**src/rtl/snoop_bus_controller_if.sv**
```systemverilog
// ============================================================================
// Module : snoop_bus_pkg / snoop_bus_controller_if
// Brief  : RAM status type and the cache/RAM bundle of the snoop controller.
// Rev    : 1.0  initial release
// ============================================================================
`timescale 1ns/1ps
`default_nettype none

package snoop_bus_pkg;
    typedef enum logic [1:0] {
        FREE   = 2'd0,
        BUSY   = 2'd1,
        ACCESS = 2'd2,
        ERROR  = 2'd3
    } ramstate_t;
endpackage

interface snoop_bus_controller_if
    import snoop_bus_pkg::*;
#(
    parameter int NCORES = 2,
    parameter int ADDR_W = 32,
    parameter int WORD_W = 32
);
    logic [NCORES-1:0]             dREN;
    logic [NCORES-1:0]             dWEN;
    logic [NCORES-1:0][ADDR_W-1:0] daddr;
    logic [NCORES-1:0][WORD_W-1:0] dstore;
    logic [NCORES-1:0]             cctrans;
    logic [NCORES-1:0]             ccwrite;
    logic [NCORES-1:0]             dwait;
    logic [NCORES-1:0][WORD_W-1:0] dload;
    logic [NCORES-1:0]             ccwait;
    logic [NCORES-1:0]             ccinv;
    logic [NCORES-1:0][ADDR_W-1:0] ccsnoopaddr;
    logic                          ramREN;
    logic                          ramWEN;
    logic [ADDR_W-1:0]             ramaddr;
    logic [WORD_W-1:0]             ramstore;
    logic [WORD_W-1:0]             ramload;
    ramstate_t                     ramstate;

    // Controller side
    modport slave (
        input  dREN, dWEN, daddr, dstore, cctrans, ccwrite, ramload, ramstate,
        output dwait, dload, ccwait, ccinv, ccsnoopaddr,
               ramREN, ramWEN, ramaddr, ramstore
    );

    // Caches + RAM side
    modport master (
        output dREN, dWEN, daddr, dstore, cctrans, ccwrite, ramload, ramstate,
        input  dwait, dload, ccwait, ccinv, ccsnoopaddr,
               ramREN, ramWEN, ramaddr, ramstore
    );
endinterface

`default_nettype wire

```
**src/rtl/snoop_bus_controller.sv**
```systemverilog
// ============================================================================
// Module : snoop_bus_controller
// Brief  : Round-robin N-core snooping coherence controller in front of one RAM.
// Rev    : 1.0  initial release
// ============================================================================
`timescale 1ns/1ps
`default_nettype none

module snoop_bus_controller
    import snoop_bus_pkg::*;
#(
    parameter int NCORES    = 2,
    parameter int ADDR_W    = 32,
    parameter int WORD_W    = 32,
    parameter int SNOOP_LAT = 1
)(
    input  wire logic             CLK,
    input  wire logic             nRST,
    snoop_bus_controller_if.slave bus
);
    localparam int IDX_W = $clog2(NCORES);
    localparam int CNT_W = (SNOOP_LAT > 1) ? $clog2(SNOOP_LAT) : 1;
    localparam logic [IDX_W-1:0] C_LAST_RST = IDX_W'(NCORES - 1);
    localparam logic [CNT_W-1:0] C_CNT_LOAD = CNT_W'(SNOOP_LAT - 1);

    typedef enum logic [2:0] {
        ST_IDLE    = 3'd0,
        ST_SNOOP   = 3'd1,
        ST_WB      = 3'd2,
        ST_RD      = 3'd3,
        ST_SNOOPWB = 3'd4
    } state_t;

    state_t           r_state, w_state_nxt;
    logic [IDX_W-1:0] r_req,   w_req_nxt;
    logic [IDX_W-1:0] r_last,  w_last_nxt;
    logic [IDX_W-1:0] r_snp,   w_snp_nxt;
    logic [CNT_W-1:0] r_cnt,   w_cnt_nxt;

    logic [NCORES-1:0] w_elig;
    logic              w_any_elig;
    logic [IDX_W-1:0]  w_grant;
    logic [IDX_W-1:0]  w_rr_idx;
    logic              w_dirty;
    logic [IDX_W-1:0]  w_dirty_idx;
    logic              w_req_live;
    logic              w_access;

    assign w_elig     = bus.cctrans & (bus.dREN | bus.dWEN);
    assign w_req_live = bus.cctrans[r_req];
    assign w_access   = (bus.ramstate == ACCESS);

    // Walk downward so the last hit written is the nearest one after r_last.
    always_comb begin
        w_any_elig = 1'b0;
        w_grant    = r_last;
        w_rr_idx   = '0;
        for (int k = NCORES; k >= 1; k--) begin
            w_rr_idx = IDX_W'((int'(r_last) + k) % NCORES);
            if (w_elig[w_rr_idx]) begin
                w_any_elig = 1'b1;
                w_grant    = w_rr_idx;
            end
        end
    end

    always_comb begin
        w_dirty     = 1'b0;
        w_dirty_idx = '0;
        for (int s = NCORES - 1; s >= 0; s--) begin
            if ((IDX_W'(s) != r_req) && bus.cctrans[s] && bus.ccwrite[s]) begin
                w_dirty     = 1'b1;
                w_dirty_idx = IDX_W'(s);
            end
        end
    end

    always_ff @(posedge CLK or negedge nRST) begin
        if (!nRST) begin
            r_state <= ST_IDLE;
            r_req   <= '0;
            r_last  <= C_LAST_RST;
            r_snp   <= '0;
            r_cnt   <= '0;
        end else begin
            r_state <= w_state_nxt;
            r_req   <= w_req_nxt;
            r_last  <= w_last_nxt;
            r_snp   <= w_snp_nxt;
            r_cnt   <= w_cnt_nxt;
        end
    end

    always_comb begin
        w_state_nxt = r_state;
        w_req_nxt   = r_req;
        w_last_nxt  = r_last;
        w_snp_nxt   = r_snp;
        w_cnt_nxt   = r_cnt;
        case (r_state)
            ST_IDLE: begin
                if (w_any_elig) begin
                    w_req_nxt   = w_grant;
                    w_last_nxt  = w_grant;
                    w_cnt_nxt   = C_CNT_LOAD;
                    w_state_nxt = bus.dWEN[w_grant] ? ST_WB : ST_SNOOP;
                end
            end
            ST_SNOOP: begin
                if (!w_req_live) begin
                    w_state_nxt = ST_IDLE;
                end else if (r_cnt == '0) begin
                    if (w_dirty) begin
                        w_snp_nxt   = w_dirty_idx;
                        w_state_nxt = ST_SNOOPWB;
                    end else begin
                        w_state_nxt = ST_RD;
                    end
                end else begin
                    w_cnt_nxt = r_cnt - 1'b1;
                end
            end
            ST_RD, ST_WB: begin
                if (!w_req_live || w_access) begin
                    w_state_nxt = ST_IDLE;
                end
            end
            ST_SNOOPWB: begin
                if (w_access) begin
                    w_state_nxt = ST_IDLE;
                end
            end
            default: w_state_nxt = ST_IDLE;
        endcase
    end

    // Strobes follow the state; only the completion pulse looks at ramstate.
    always_comb begin
        bus.dwait       = '1;
        bus.dload       = '0;
        bus.ccwait      = '0;
        bus.ccinv       = '0;
        bus.ccsnoopaddr = '0;
        bus.ramREN      = 1'b0;
        bus.ramWEN      = 1'b0;
        bus.ramaddr     = '0;
        bus.ramstore    = '0;
        case (r_state)
            ST_SNOOP: begin
                for (int s = 0; s < NCORES; s++) begin
                    if (IDX_W'(s) != r_req) begin
                        bus.ccwait[s]      = 1'b1;
                        bus.ccsnoopaddr[s] = bus.daddr[r_req];
                        bus.ccinv[s]       = bus.ccwrite[r_req];
                    end
                end
            end
            ST_RD: begin
                bus.ramREN  = 1'b1;
                bus.ramaddr = bus.daddr[r_req];
                if (w_access && w_req_live) begin
                    bus.dload[r_req] = bus.ramload;
                    bus.dwait[r_req] = 1'b0;
                end
            end
            ST_WB: begin
                bus.ramWEN   = 1'b1;
                bus.ramaddr  = bus.daddr[r_req];
                bus.ramstore = bus.dstore[r_req];
                if (w_access && w_req_live) begin
                    bus.dwait[r_req] = 1'b0;
                end
            end
            ST_SNOOPWB: begin
                bus.ccwait[r_snp]      = 1'b1;
                bus.ccsnoopaddr[r_snp] = bus.daddr[r_req];
                bus.ccinv[r_snp]       = bus.ccwrite[r_req];
                bus.ramWEN             = 1'b1;
                bus.ramaddr            = bus.daddr[r_req];
                bus.ramstore           = bus.dstore[r_snp];
                if (w_access) begin
                    bus.dload[r_req] = bus.dstore[r_snp];
                    bus.dwait[r_req] = 1'b0;
                    bus.dwait[r_snp] = 1'b0;
                end
            end
            default: ;
        endcase
    end

endmodule

`default_nettype wire

```
**src/flat_wrapper.sv**
```systemverilog
// flat-port wrapper written by rule: the top's interface ports become plain ports
module snoop_bus_controller_flat import snoop_bus_pkg::*;
#(
    parameter int NCORES    = 2,
    parameter int ADDR_W    = 32,
    parameter int WORD_W    = 32,
    parameter int SNOOP_LAT = 1
)
  (CLK, nRST, bus_dREN, bus_dWEN, bus_daddr, bus_dstore, bus_cctrans, bus_ccwrite, bus_ramload, bus_ramstate, bus_dwait, bus_dload, bus_ccwait, bus_ccinv, bus_ccsnoopaddr, bus_ramREN, bus_ramWEN, bus_ramaddr, bus_ramstore);
  snoop_bus_controller_if #(.NCORES(NCORES), .ADDR_W(ADDR_W), .WORD_W(WORD_W)) bus_i ();
  input  wire logic CLK;
  input  wire logic nRST;
  input wire logic [$bits(bus_i.dREN)-1:0] bus_dREN;
  input wire logic [$bits(bus_i.dWEN)-1:0] bus_dWEN;
  input wire logic [$bits(bus_i.daddr)-1:0] bus_daddr;
  input wire logic [$bits(bus_i.dstore)-1:0] bus_dstore;
  input wire logic [$bits(bus_i.cctrans)-1:0] bus_cctrans;
  input wire logic [$bits(bus_i.ccwrite)-1:0] bus_ccwrite;
  input wire logic [$bits(bus_i.ramload)-1:0] bus_ramload;
  input wire logic [$bits(bus_i.ramstate)-1:0] bus_ramstate;
  output wire logic [$bits(bus_i.dwait)-1:0] bus_dwait;
  output wire logic [$bits(bus_i.dload)-1:0] bus_dload;
  output wire logic [$bits(bus_i.ccwait)-1:0] bus_ccwait;
  output wire logic [$bits(bus_i.ccinv)-1:0] bus_ccinv;
  output wire logic [$bits(bus_i.ccsnoopaddr)-1:0] bus_ccsnoopaddr;
  output wire logic [$bits(bus_i.ramREN)-1:0] bus_ramREN;
  output wire logic [$bits(bus_i.ramWEN)-1:0] bus_ramWEN;
  output wire logic [$bits(bus_i.ramaddr)-1:0] bus_ramaddr;
  output wire logic [$bits(bus_i.ramstore)-1:0] bus_ramstore;
  assign bus_i.dREN = bus_dREN;
  assign bus_i.dWEN = bus_dWEN;
  assign bus_i.daddr = bus_daddr;
  assign bus_i.dstore = bus_dstore;
  assign bus_i.cctrans = bus_cctrans;
  assign bus_i.ccwrite = bus_ccwrite;
  assign bus_i.ramload = bus_ramload;
  assign bus_i.ramstate = bus_ramstate;
  assign bus_dwait = bus_i.dwait;
  assign bus_dload = bus_i.dload;
  assign bus_ccwait = bus_i.ccwait;
  assign bus_ccinv = bus_i.ccinv;
  assign bus_ccsnoopaddr = bus_i.ccsnoopaddr;
  assign bus_ramREN = bus_i.ramREN;
  assign bus_ramWEN = bus_i.ramWEN;
  assign bus_ramaddr = bus_i.ramaddr;
  assign bus_ramstore = bus_i.ramstore;
  snoop_bus_controller #(.NCORES(NCORES), .ADDR_W(ADDR_W), .WORD_W(WORD_W), .SNOOP_LAT(SNOOP_LAT)) u_core (.CLK(CLK), .nRST(nRST), .bus(bus_i));
endmodule
```
**config.mk**
```make
export PLATFORM = ihp-sg13g2
export DESIGN_NAME = snoop_bus_controller_flat
export DESIGN_NICKNAME = d
export VERILOG_FILES = /design/src/rtl/snoop_bus_controller_if.sv /design/src/rtl/snoop_bus_controller.sv /design/src/flat_wrapper.sv
export SDC_FILE = /design/constraint.sdc
export NUM_CORES = 1
export LEC_CHECK = 0
export ABC_AREA = 1
export BUFFER_PORTS_ARGS = -buffer_cell sg13g2_buf_4
export CAP_MARGIN = 20
export CORE_ASPECT_RATIO = 1.25
export CORE_MARGIN = 25
export CORE_UTILIZATION = 40
export CTS_BUF_LIST = sg13g2_buf_8
export DETAILED_ROUTE_END_ITERATION = 16
export GPL_TIMING_DRIVEN = 0
export PLACE_DENSITY = 0.83
export SLEW_MARGIN = 15
export SYNTH_ARGS = -nofsm -noshare
export SYNTH_HDL_FRONTEND = slang
export SYNTH_SLANG_ARGS = --single-unit
```
**constraint.sdc**
```tcl
create_clock -name CLK -period 1.4 [get_ports CLK]
set_input_delay 0.21 -clock CLK [delete_from_list [all_inputs] [get_ports CLK]]
set_output_delay 0.21 -clock CLK [all_outputs]
set_load 0.02 [all_outputs]
```
==> flow_results.xml, run 1 <==
<?xml version="1.0" encoding="UTF-8"?>
<metrics>
  <group name="yosys">
    <metric name="post_synth_inst_count" unit="">667</metric>
    <metric name="syn-mean-instance-area" unit="um^2">8.84</metric>
    <metric name="yosysTopAreaCell" unit="">sg13g2_o21ai_1</metric>
    <metric name="ys_top_cells_by_area" unit="">sg13g2_o21ai_1, sg13g2_nand2_1, sg13g2_nor2_1</metric>
    <metric name="synth_nets" unit="">839</metric>
    <metric name="count_of_yosys_warnings_during_synthesis" unit="">1</metric>
    <metric name="ys_seq_elements" unit="">6</metric>
    <metric name="synth_cell_types" unit="">19</metric>
    <metric name="synth_largest_type_area_fraction" unit="">0.211</metric>
    <metric name="netlist_area" unit="um^2">5900</metric>
    <metric name="synth_seq_area_share" unit="">0.0498</metric>
  </group>
  <group name="clock_tree">
    <metric name="cts_inserted_buffers" unit="">3</metric>
    <metric name="root_buffer" unit="">sg13g2_buf_8</metric>
    <metric name="htree_num_levels" unit="">1</metric>
    <metric name="clock_tree.buffer_depth" unit="">2</metric>
    <metric name="clock_sink_count" unit="">6</metric>
  </group>
  <group name="sta">
    <metric name="worst_endpoint_kind" unit="">primary output</metric>
    <metric name="repair-timing-grt-worst-ep" unit="">bus_dload[54]</metric>
  </group>
  <group name="placement">
    <metric name="dp_worst_setup_slack" unit="ns">-0.402</metric>
    <metric name="port_buffers" unit="">371</metric>
    <metric name="place_congestion" unit="">0.630</metric>
    <metric name="detailed_placement_wirelength_estimate" unit="mm">30.7</metric>
  </group>
  <group name="floorplan">
    <metric name="starting_utilization_of_the_core_area" unit="">0.413</metric>
    <metric name="die_width" unit="um">159</metric>
    <metric name="floorplan.io_pins" unit="">372</metric>
    <metric name="rows" unit="">35</metric>
    <metric name="die_h" unit="um">186</metric>
  </group>
  <group name="status">
    <metric name="stop_stage" unit="">global routing</metric>
    <metric name="error_line" unit="">[ERROR DPL-0038] Utilization greater than 100%, impossible to legalize</metric>
    <metric name="outcome" unit="">did not finish</metric>
  </group>
  <group name="grt">
    <metric name="largest_net_degree_at_the_start_of_global_routing" unit="">9</metric>
  </group>
</metrics>
logic make-up after synthesis:
kind of cell / count (synthesis) / share of synthesized area
AOI/OAI and AO/OA: 238 / 0.386
buffers and inverters: 110 / 0.150
DFF: 6 / 0.0498
and+or+nand+nor: 313 / 0.414
cell usage after synthesis, drive strengths merged:
library cell	number
a21o	32
a21oi	69
buf	57
dfrbpq	6
inv	53
nand2	118
nand3	41
nand3b	1
nor2	114
nor2b	35
nor3	4
o21ai	137
timing repair:
item | 4_1_cts
hold buffers | 0
pin swaps | 35
setup buffers | 41
resized for setup | 265
hold endpoints to repair | 0
gates cloned | 0
setup endpoints to repair | 190
per-stage QoR:
step | utilization | area [um^2] | cells | hold WS [ns]
CTS | 0.957 | 13700 | 1131 | 0.290
global placement | 0.790 | 11300 | 1038 | 0.309
floorplan | - | 5900 | 667 | 0.289
detailed placement | 0.817 | 11700 | 1091 | 0.315
==> run 2, diff against run 1 <==
--- a/config.mk
+++ b/config.mk
@@ -8,13 +8,11 @@
 export ABC_AREA = 1
 export BUFFER_PORTS_ARGS = -buffer_cell sg13g2_buf_4
 export CAP_MARGIN = 20
-export CORE_ASPECT_RATIO = 1.25
 export CORE_MARGIN = 25
-export CORE_UTILIZATION = 40
-export CTS_BUF_LIST = sg13g2_buf_8
+export CORE_UTILIZATION = 25
 export DETAILED_ROUTE_END_ITERATION = 16
 export GPL_TIMING_DRIVEN = 0
-export PLACE_DENSITY = 0.83
+export PLACE_DENSITY_LB_ADDON = 0.15
 export SLEW_MARGIN = 15
 export SYNTH_ARGS = -nofsm -noshare
 export SYNTH_HDL_FRONTEND = slang
==> flow_results.xml, run 2 <==
<?xml version="1.0" encoding="UTF-8"?>
<metrics>
  <group name="sta">
    <metric name="pins_over_their_fanout_limit" unit="">0</metric>
    <metric name="period_utilization" unit="">1.18</metric>
    <metric name="setup_viol" unit="">160</metric>
    <metric name="timing_hold_violations_final" unit="">0</metric>
    <metric name="worst_pin_slew" unit="ns">0.250</metric>
    <metric name="worst_slew_margin_rel" unit="">0.900</metric>
    <metric name="timing_max_transition_violations_final" unit="">0</metric>
    <metric name="fmax" unit="MHz">606</metric>
    <metric name="post-route-worst-setup-slack" unit="ns">-0.251</metric>
    <metric name="post_layout_min_period" unit="ns">1.65</metric>
    <metric name="unrepaired_setup_endpoints_after_global_routing" unit="">yes</metric>
    <metric name="fin_worst_skew" unit="ns">0.000564</metric>
    <metric name="timing.setup.tns" unit="ns">-17.58</metric>
  </group>
  <group name="yosys">
    <metric name="synth.area.mux_share" unit="">0</metric>
    <metric name="most_used_standard_cell_by_instance_count_after_synthesis" unit="">sg13g2_o21ai_1</metric>
    <metric name="synth_largest_type_area_fraction" unit="">0.211</metric>
    <metric name="synth_top_flop_cell" unit="">sg13g2_dfrbpq_1</metric>
    <metric name="post_synth_xor_area_fraction" unit="">0</metric>
    <metric name="syn-mean-instance-area" unit="um^2">8.84</metric>
    <metric name="synth_comb_area_leader" unit="">simple AND/OR/NAND/NOR gates</metric>
    <metric name="synth_nets" unit="">839</metric>
    <metric name="netlist_area" unit="um^2">5900</metric>
    <metric name="ys_seq_elements" unit="">6</metric>
    <metric name="yosys.area_share.simple" unit="">0.414</metric>
    <metric name="ys_top_cells_by_area" unit="">sg13g2_o21ai_1, sg13g2_nand2_1, sg13g2_nor2_1</metric>
    <metric name="post_synthesis_compound_gate_area_fraction" unit="">0.386</metric>
    <metric name="yosysTopAreaCell" unit="">sg13g2_o21ai_1</metric>
    <metric name="synth_cell_count_leaders" unit="">sg13g2_o21ai_1, sg13g2_nand2_1, sg13g2_nor2_1, sg13g2_a21oi_1, sg13g2_inv_1</metric>
    <metric name="synth_seq_area_share" unit="">0.0498</metric>
    <metric name="count_of_yosys_warnings_during_synthesis" unit="">1</metric>
    <metric name="post_synth_inst_count" unit="">667</metric>
    <metric name="synth_cell_types" unit="">19</metric>
  </group>
  <group name="routing">
    <metric name="firstDrtPassIters" unit="">5</metric>
    <metric name="route.vias.total" unit="">6499</metric>
    <metric name="drc" unit="">0</metric>
    <metric name="initial_drc_count" unit="">441</metric>
    <metric name="avgRoutedWirePerCell" unit="um">34.1</metric>
    <metric name="final_antenna_net_count" unit="">0</metric>
    <metric name="drt_wl_total" unit="mm">39.4</metric>
    <metric name="routed_via_density" unit="">5.63</metric>
  </group>
  <group name="grt">
    <metric name="largest_net_degree_at_the_start_of_global_routing" unit="">9</metric>
    <metric name="track_usage" unit="">0.114</metric>
    <metric name="antenna_found_initial" unit="">0</metric>
    <metric name="global_route_wire_length_before_repair" unit="mm">51.9</metric>
    <metric name="via_count_of_the_first_global_routing_pass" unit="">6386</metric>
    <metric name="overflow" unit="">0</metric>
  </group>
  <group name="placement">
    <metric name="detailed_placement_wirelength_estimate" unit="mm">32.3</metric>
    <metric name="numPlacedInstances" unit="">1091</metric>
    <metric name="port_buffers" unit="">371</metric>
    <metric name="place_congestion" unit="">0.648</metric>
  </group>
  <group name="status">
    <metric name="outcome" unit="">finished, violations left</metric>
    <metric name="violations_in_the_final_reports" unit="">negative setup slack</metric>
  </group>
  <group name="clock_tree">
    <metric name="clock_sink_count" unit="">6</metric>
    <metric name="htree_num_levels" unit="">1</metric>
    <metric name="cts_inserted_buffers" unit="">3</metric>
    <metric name="cts.reportedPaths.clkPinSlew" unit="ns">0.02</metric>
    <metric name="post_cts_hold_buffer_count" unit="">0</metric>
    <metric name="clkLatencyLatePin" unit="ns">0.12</metric>
    <metric name="root_buffer" unit="">sg13g2_buf_8</metric>
    <metric name="clock_tree.buffer_depth" unit="">2</metric>
    <metric name="tritoncts" unit="">done</metric>
  </group>
  <group name="floorplan">
    <metric name="die-area" unit="um^2">41400</metric>
    <metric name="rows" unit="">40</metric>
    <metric name="floorplan.io_pins" unit="">372</metric>
    <metric name="die_h" unit="um">204</metric>
    <metric name="n_tap_cell" unit="">0</metric>
    <metric name="design.core.area" unit="um^2">23200</metric>
    <metric name="starting_utilization_of_the_core_area" unit="">0.255</metric>
    <metric name="die_width" unit="um">204</metric>
  </group>
  <group name="power_and_ir_drop">
    <metric name="internal-power" unit="mW">4.47</metric>
    <metric name="power.share.clock" unit="">0.025</metric>
    <metric name="powerDensity" unit="nW/um^2">541</metric>
    <metric name="max-vdd-ir-drop" unit="V">0.0104</metric>
    <metric name="seq_power_share" unit="">0.047</metric>
    <metric name="sw_frac_of_total" unit="">0.465</metric>
    <metric name="switching_power" unit="mW">3.88</metric>
    <metric name="leakagePower" unit="nW">700</metric>
    <metric name="combPwrFrac" unit="">0.928</metric>
  </group>
  <group name="setup_path">
    <metric name="cp_startpoint_kind" unit="">flip-flop</metric>
    <metric name="critPathMostFrequentCell" unit="">sg13g2_inv_2</metric>
    <metric name="timing.critical_path.required" unit="ns">1.19</metric>
    <metric name="setup.worst_path.class" unit="">flip-flop to output port</metric>
    <metric name="type_of_destination_of_the_critical_path" unit="">output port</metric>
    <metric name="worst-r2r-cell-count" unit="">12</metric>
    <metric name="cp_slowest_cell" unit="">sg13g2_dfrbpq_2</metric>
    <metric name="arrival_time_reported_for_the_critical_path_endpoint" unit="ns">1.44</metric>
    <metric name="path_max_fanout" unit="">3</metric>
    <metric name="critical-path-max-stage-delay" unit="ns">0.18</metric>
    <metric name="critical_path.reg2reg.endpoint" unit="">u_core.r_state[1]$_DFFE_PN0P_</metric>
    <metric name="worstPathCellList" unit="">inv_2 -&gt; nor3_2 -&gt; inv_2 -&gt; nor2_2 -&gt; inv_2 -&gt; buf_8 -&gt; buf_16 -&gt; buf_16 -&gt; buf_1 -&gt; o21ai_1 -&gt; buf_1 -&gt; a21o_1 -&gt; buf_8</metric>
    <metric name="reg2reg_slack" unit="ns">0.11</metric>
    <metric name="worst_r2r_startpoint" unit="">u_core.r_state[0]$_DFFE_PN0P_</metric>
  </group>
  <group name="cells_and_area">
    <metric name="non_filler_instance_count_after_layout" unit="">1155</metric>
    <metric name="post_route_cells_drive_above_1_share" unit="">0.565</metric>
    <metric name="growth_of_design_area_from_synthesis_to_finish" unit="%">162</metric>
    <metric name="largest_reg_flops" unit="">3</metric>
    <metric name="registers.top_by_ff_count" unit="">u_core.r_state</metric>
    <metric name="layout_net_count" unit="">1329</metric>
    <metric name="final_core_util" unit="">0.667</metric>
    <metric name="num_antenna_cells" unit="">0</metric>
    <metric name="most-common-layout-cells" unit="">sg13g2_buf_4, sg13g2_o21ai_1, sg13g2_buf_8</metric>
    <metric name="most_common_cell_after_layout_fill_and_taps_aside" unit="">sg13g2_buf_4</metric>
  </group>
  <group name="hold_path">
    <metric name="hold_path.class" unit="">primary input to async pin</metric>
  </group>
  <group name="job">
    <metric name="max-cap-violations" unit="">0</metric>
  </group>
</metrics>
run 2: cell counts after synthesis:
No cell type changed its count.
run 2: worst max-delay path by stage:
stage                                       start               end  slack [ns]
floorplan           u_core.r_state[1]$_DFFE_PN0P_      bus_dload[0]        0.04
global placement    u_core.r_state[1]$_DFFE_PN0P_     bus_dload[36]       -0.05
detailed placement  u_core.r_state[2]$_DFFE_PN0P_     bus_dload[18]       -0.43
CTS                 u_core.r_state[2]$_DFFE_PN0P_     bus_dload[18]       -0.18
global route        u_core.r_state[2]$_DFFE_PN0P_  bus_ramstore[23]       -0.35
finish              u_core.r_state[2]$_DFFE_PN0P_  bus_ramstore[15]       -0.25
run 2: kinds of logic after synthesis:
group	after synthesis
compound gates	238
simple gates	313
buf+inv	110
flops	6
run 2: power groups by stage:
stage                     Combinational (mW)  Sequential [mW]  Clock [mW]
after floorplan                         2.63            0.360           0
after global placement                  5.15            0.366           0
after detailed placement                5.39            0.366           0
after CTS                               6.54            0.393       0.210
after global routing                    8.19            0.402       0.220
final                                   7.75            0.395       0.206
run 2: through the flow:
step / cell area, um^2 / hold slack (ns) / setup slack [ns] / total power, mW
2_1_floorplan: 5900 / 0.289 / 0.0392 / 2.99
3_3_place_gp: 11300 / 0.306 / -0.0459 / 5.52
3_5_place_dp: 11700 / 0.307 / -0.429 / 5.76
4_1_cts: 13600 / 0.297 / -0.182 / 7.14
5_1_grt: 15400 / 0.294 / -0.349 / 8.81
6_report: 15400 / 0.295 / -0.251 / 8.36
run 2: repair_timing:
item,4_1_cts,5_1_grt
endpoints found under the setup margin,193,189
resized for setup,237,229
pin swaps,21,49
setup buffers,37,34
run 2: worst max-delay path: cells and delay by family (launching register included):
kind                   cells  cell delay (ns)
AOI/OAI and AO/OA          2             0.26
and+or+nand+nor            2             0.20
buffers and inverters      9             0.66
DFF                        1             0.18
run 2: area by class of cell:
cell class | count | area (um^2)
plain buffers | 54 | 1110
clock buffers | 3 | 70.8
fillers | 1195 | 7720
inverters | 53 | 337
multi-input cells | 551 | 5350
flip-flops and latches | 6 | 301
repair buffers | 488 | 8260
run 2: routing by layer:
metal | track usage | part of all wire | routed length, um
Metal3 | 0.195 | 0.47 | 18300
Metal5 | 0 | 0 | 0
Metal4 | 0.00201 | 0.032 | 1280
Metal2 | 0.264 | 0.50 | 19800
Power figures use the tool's default switching activity.
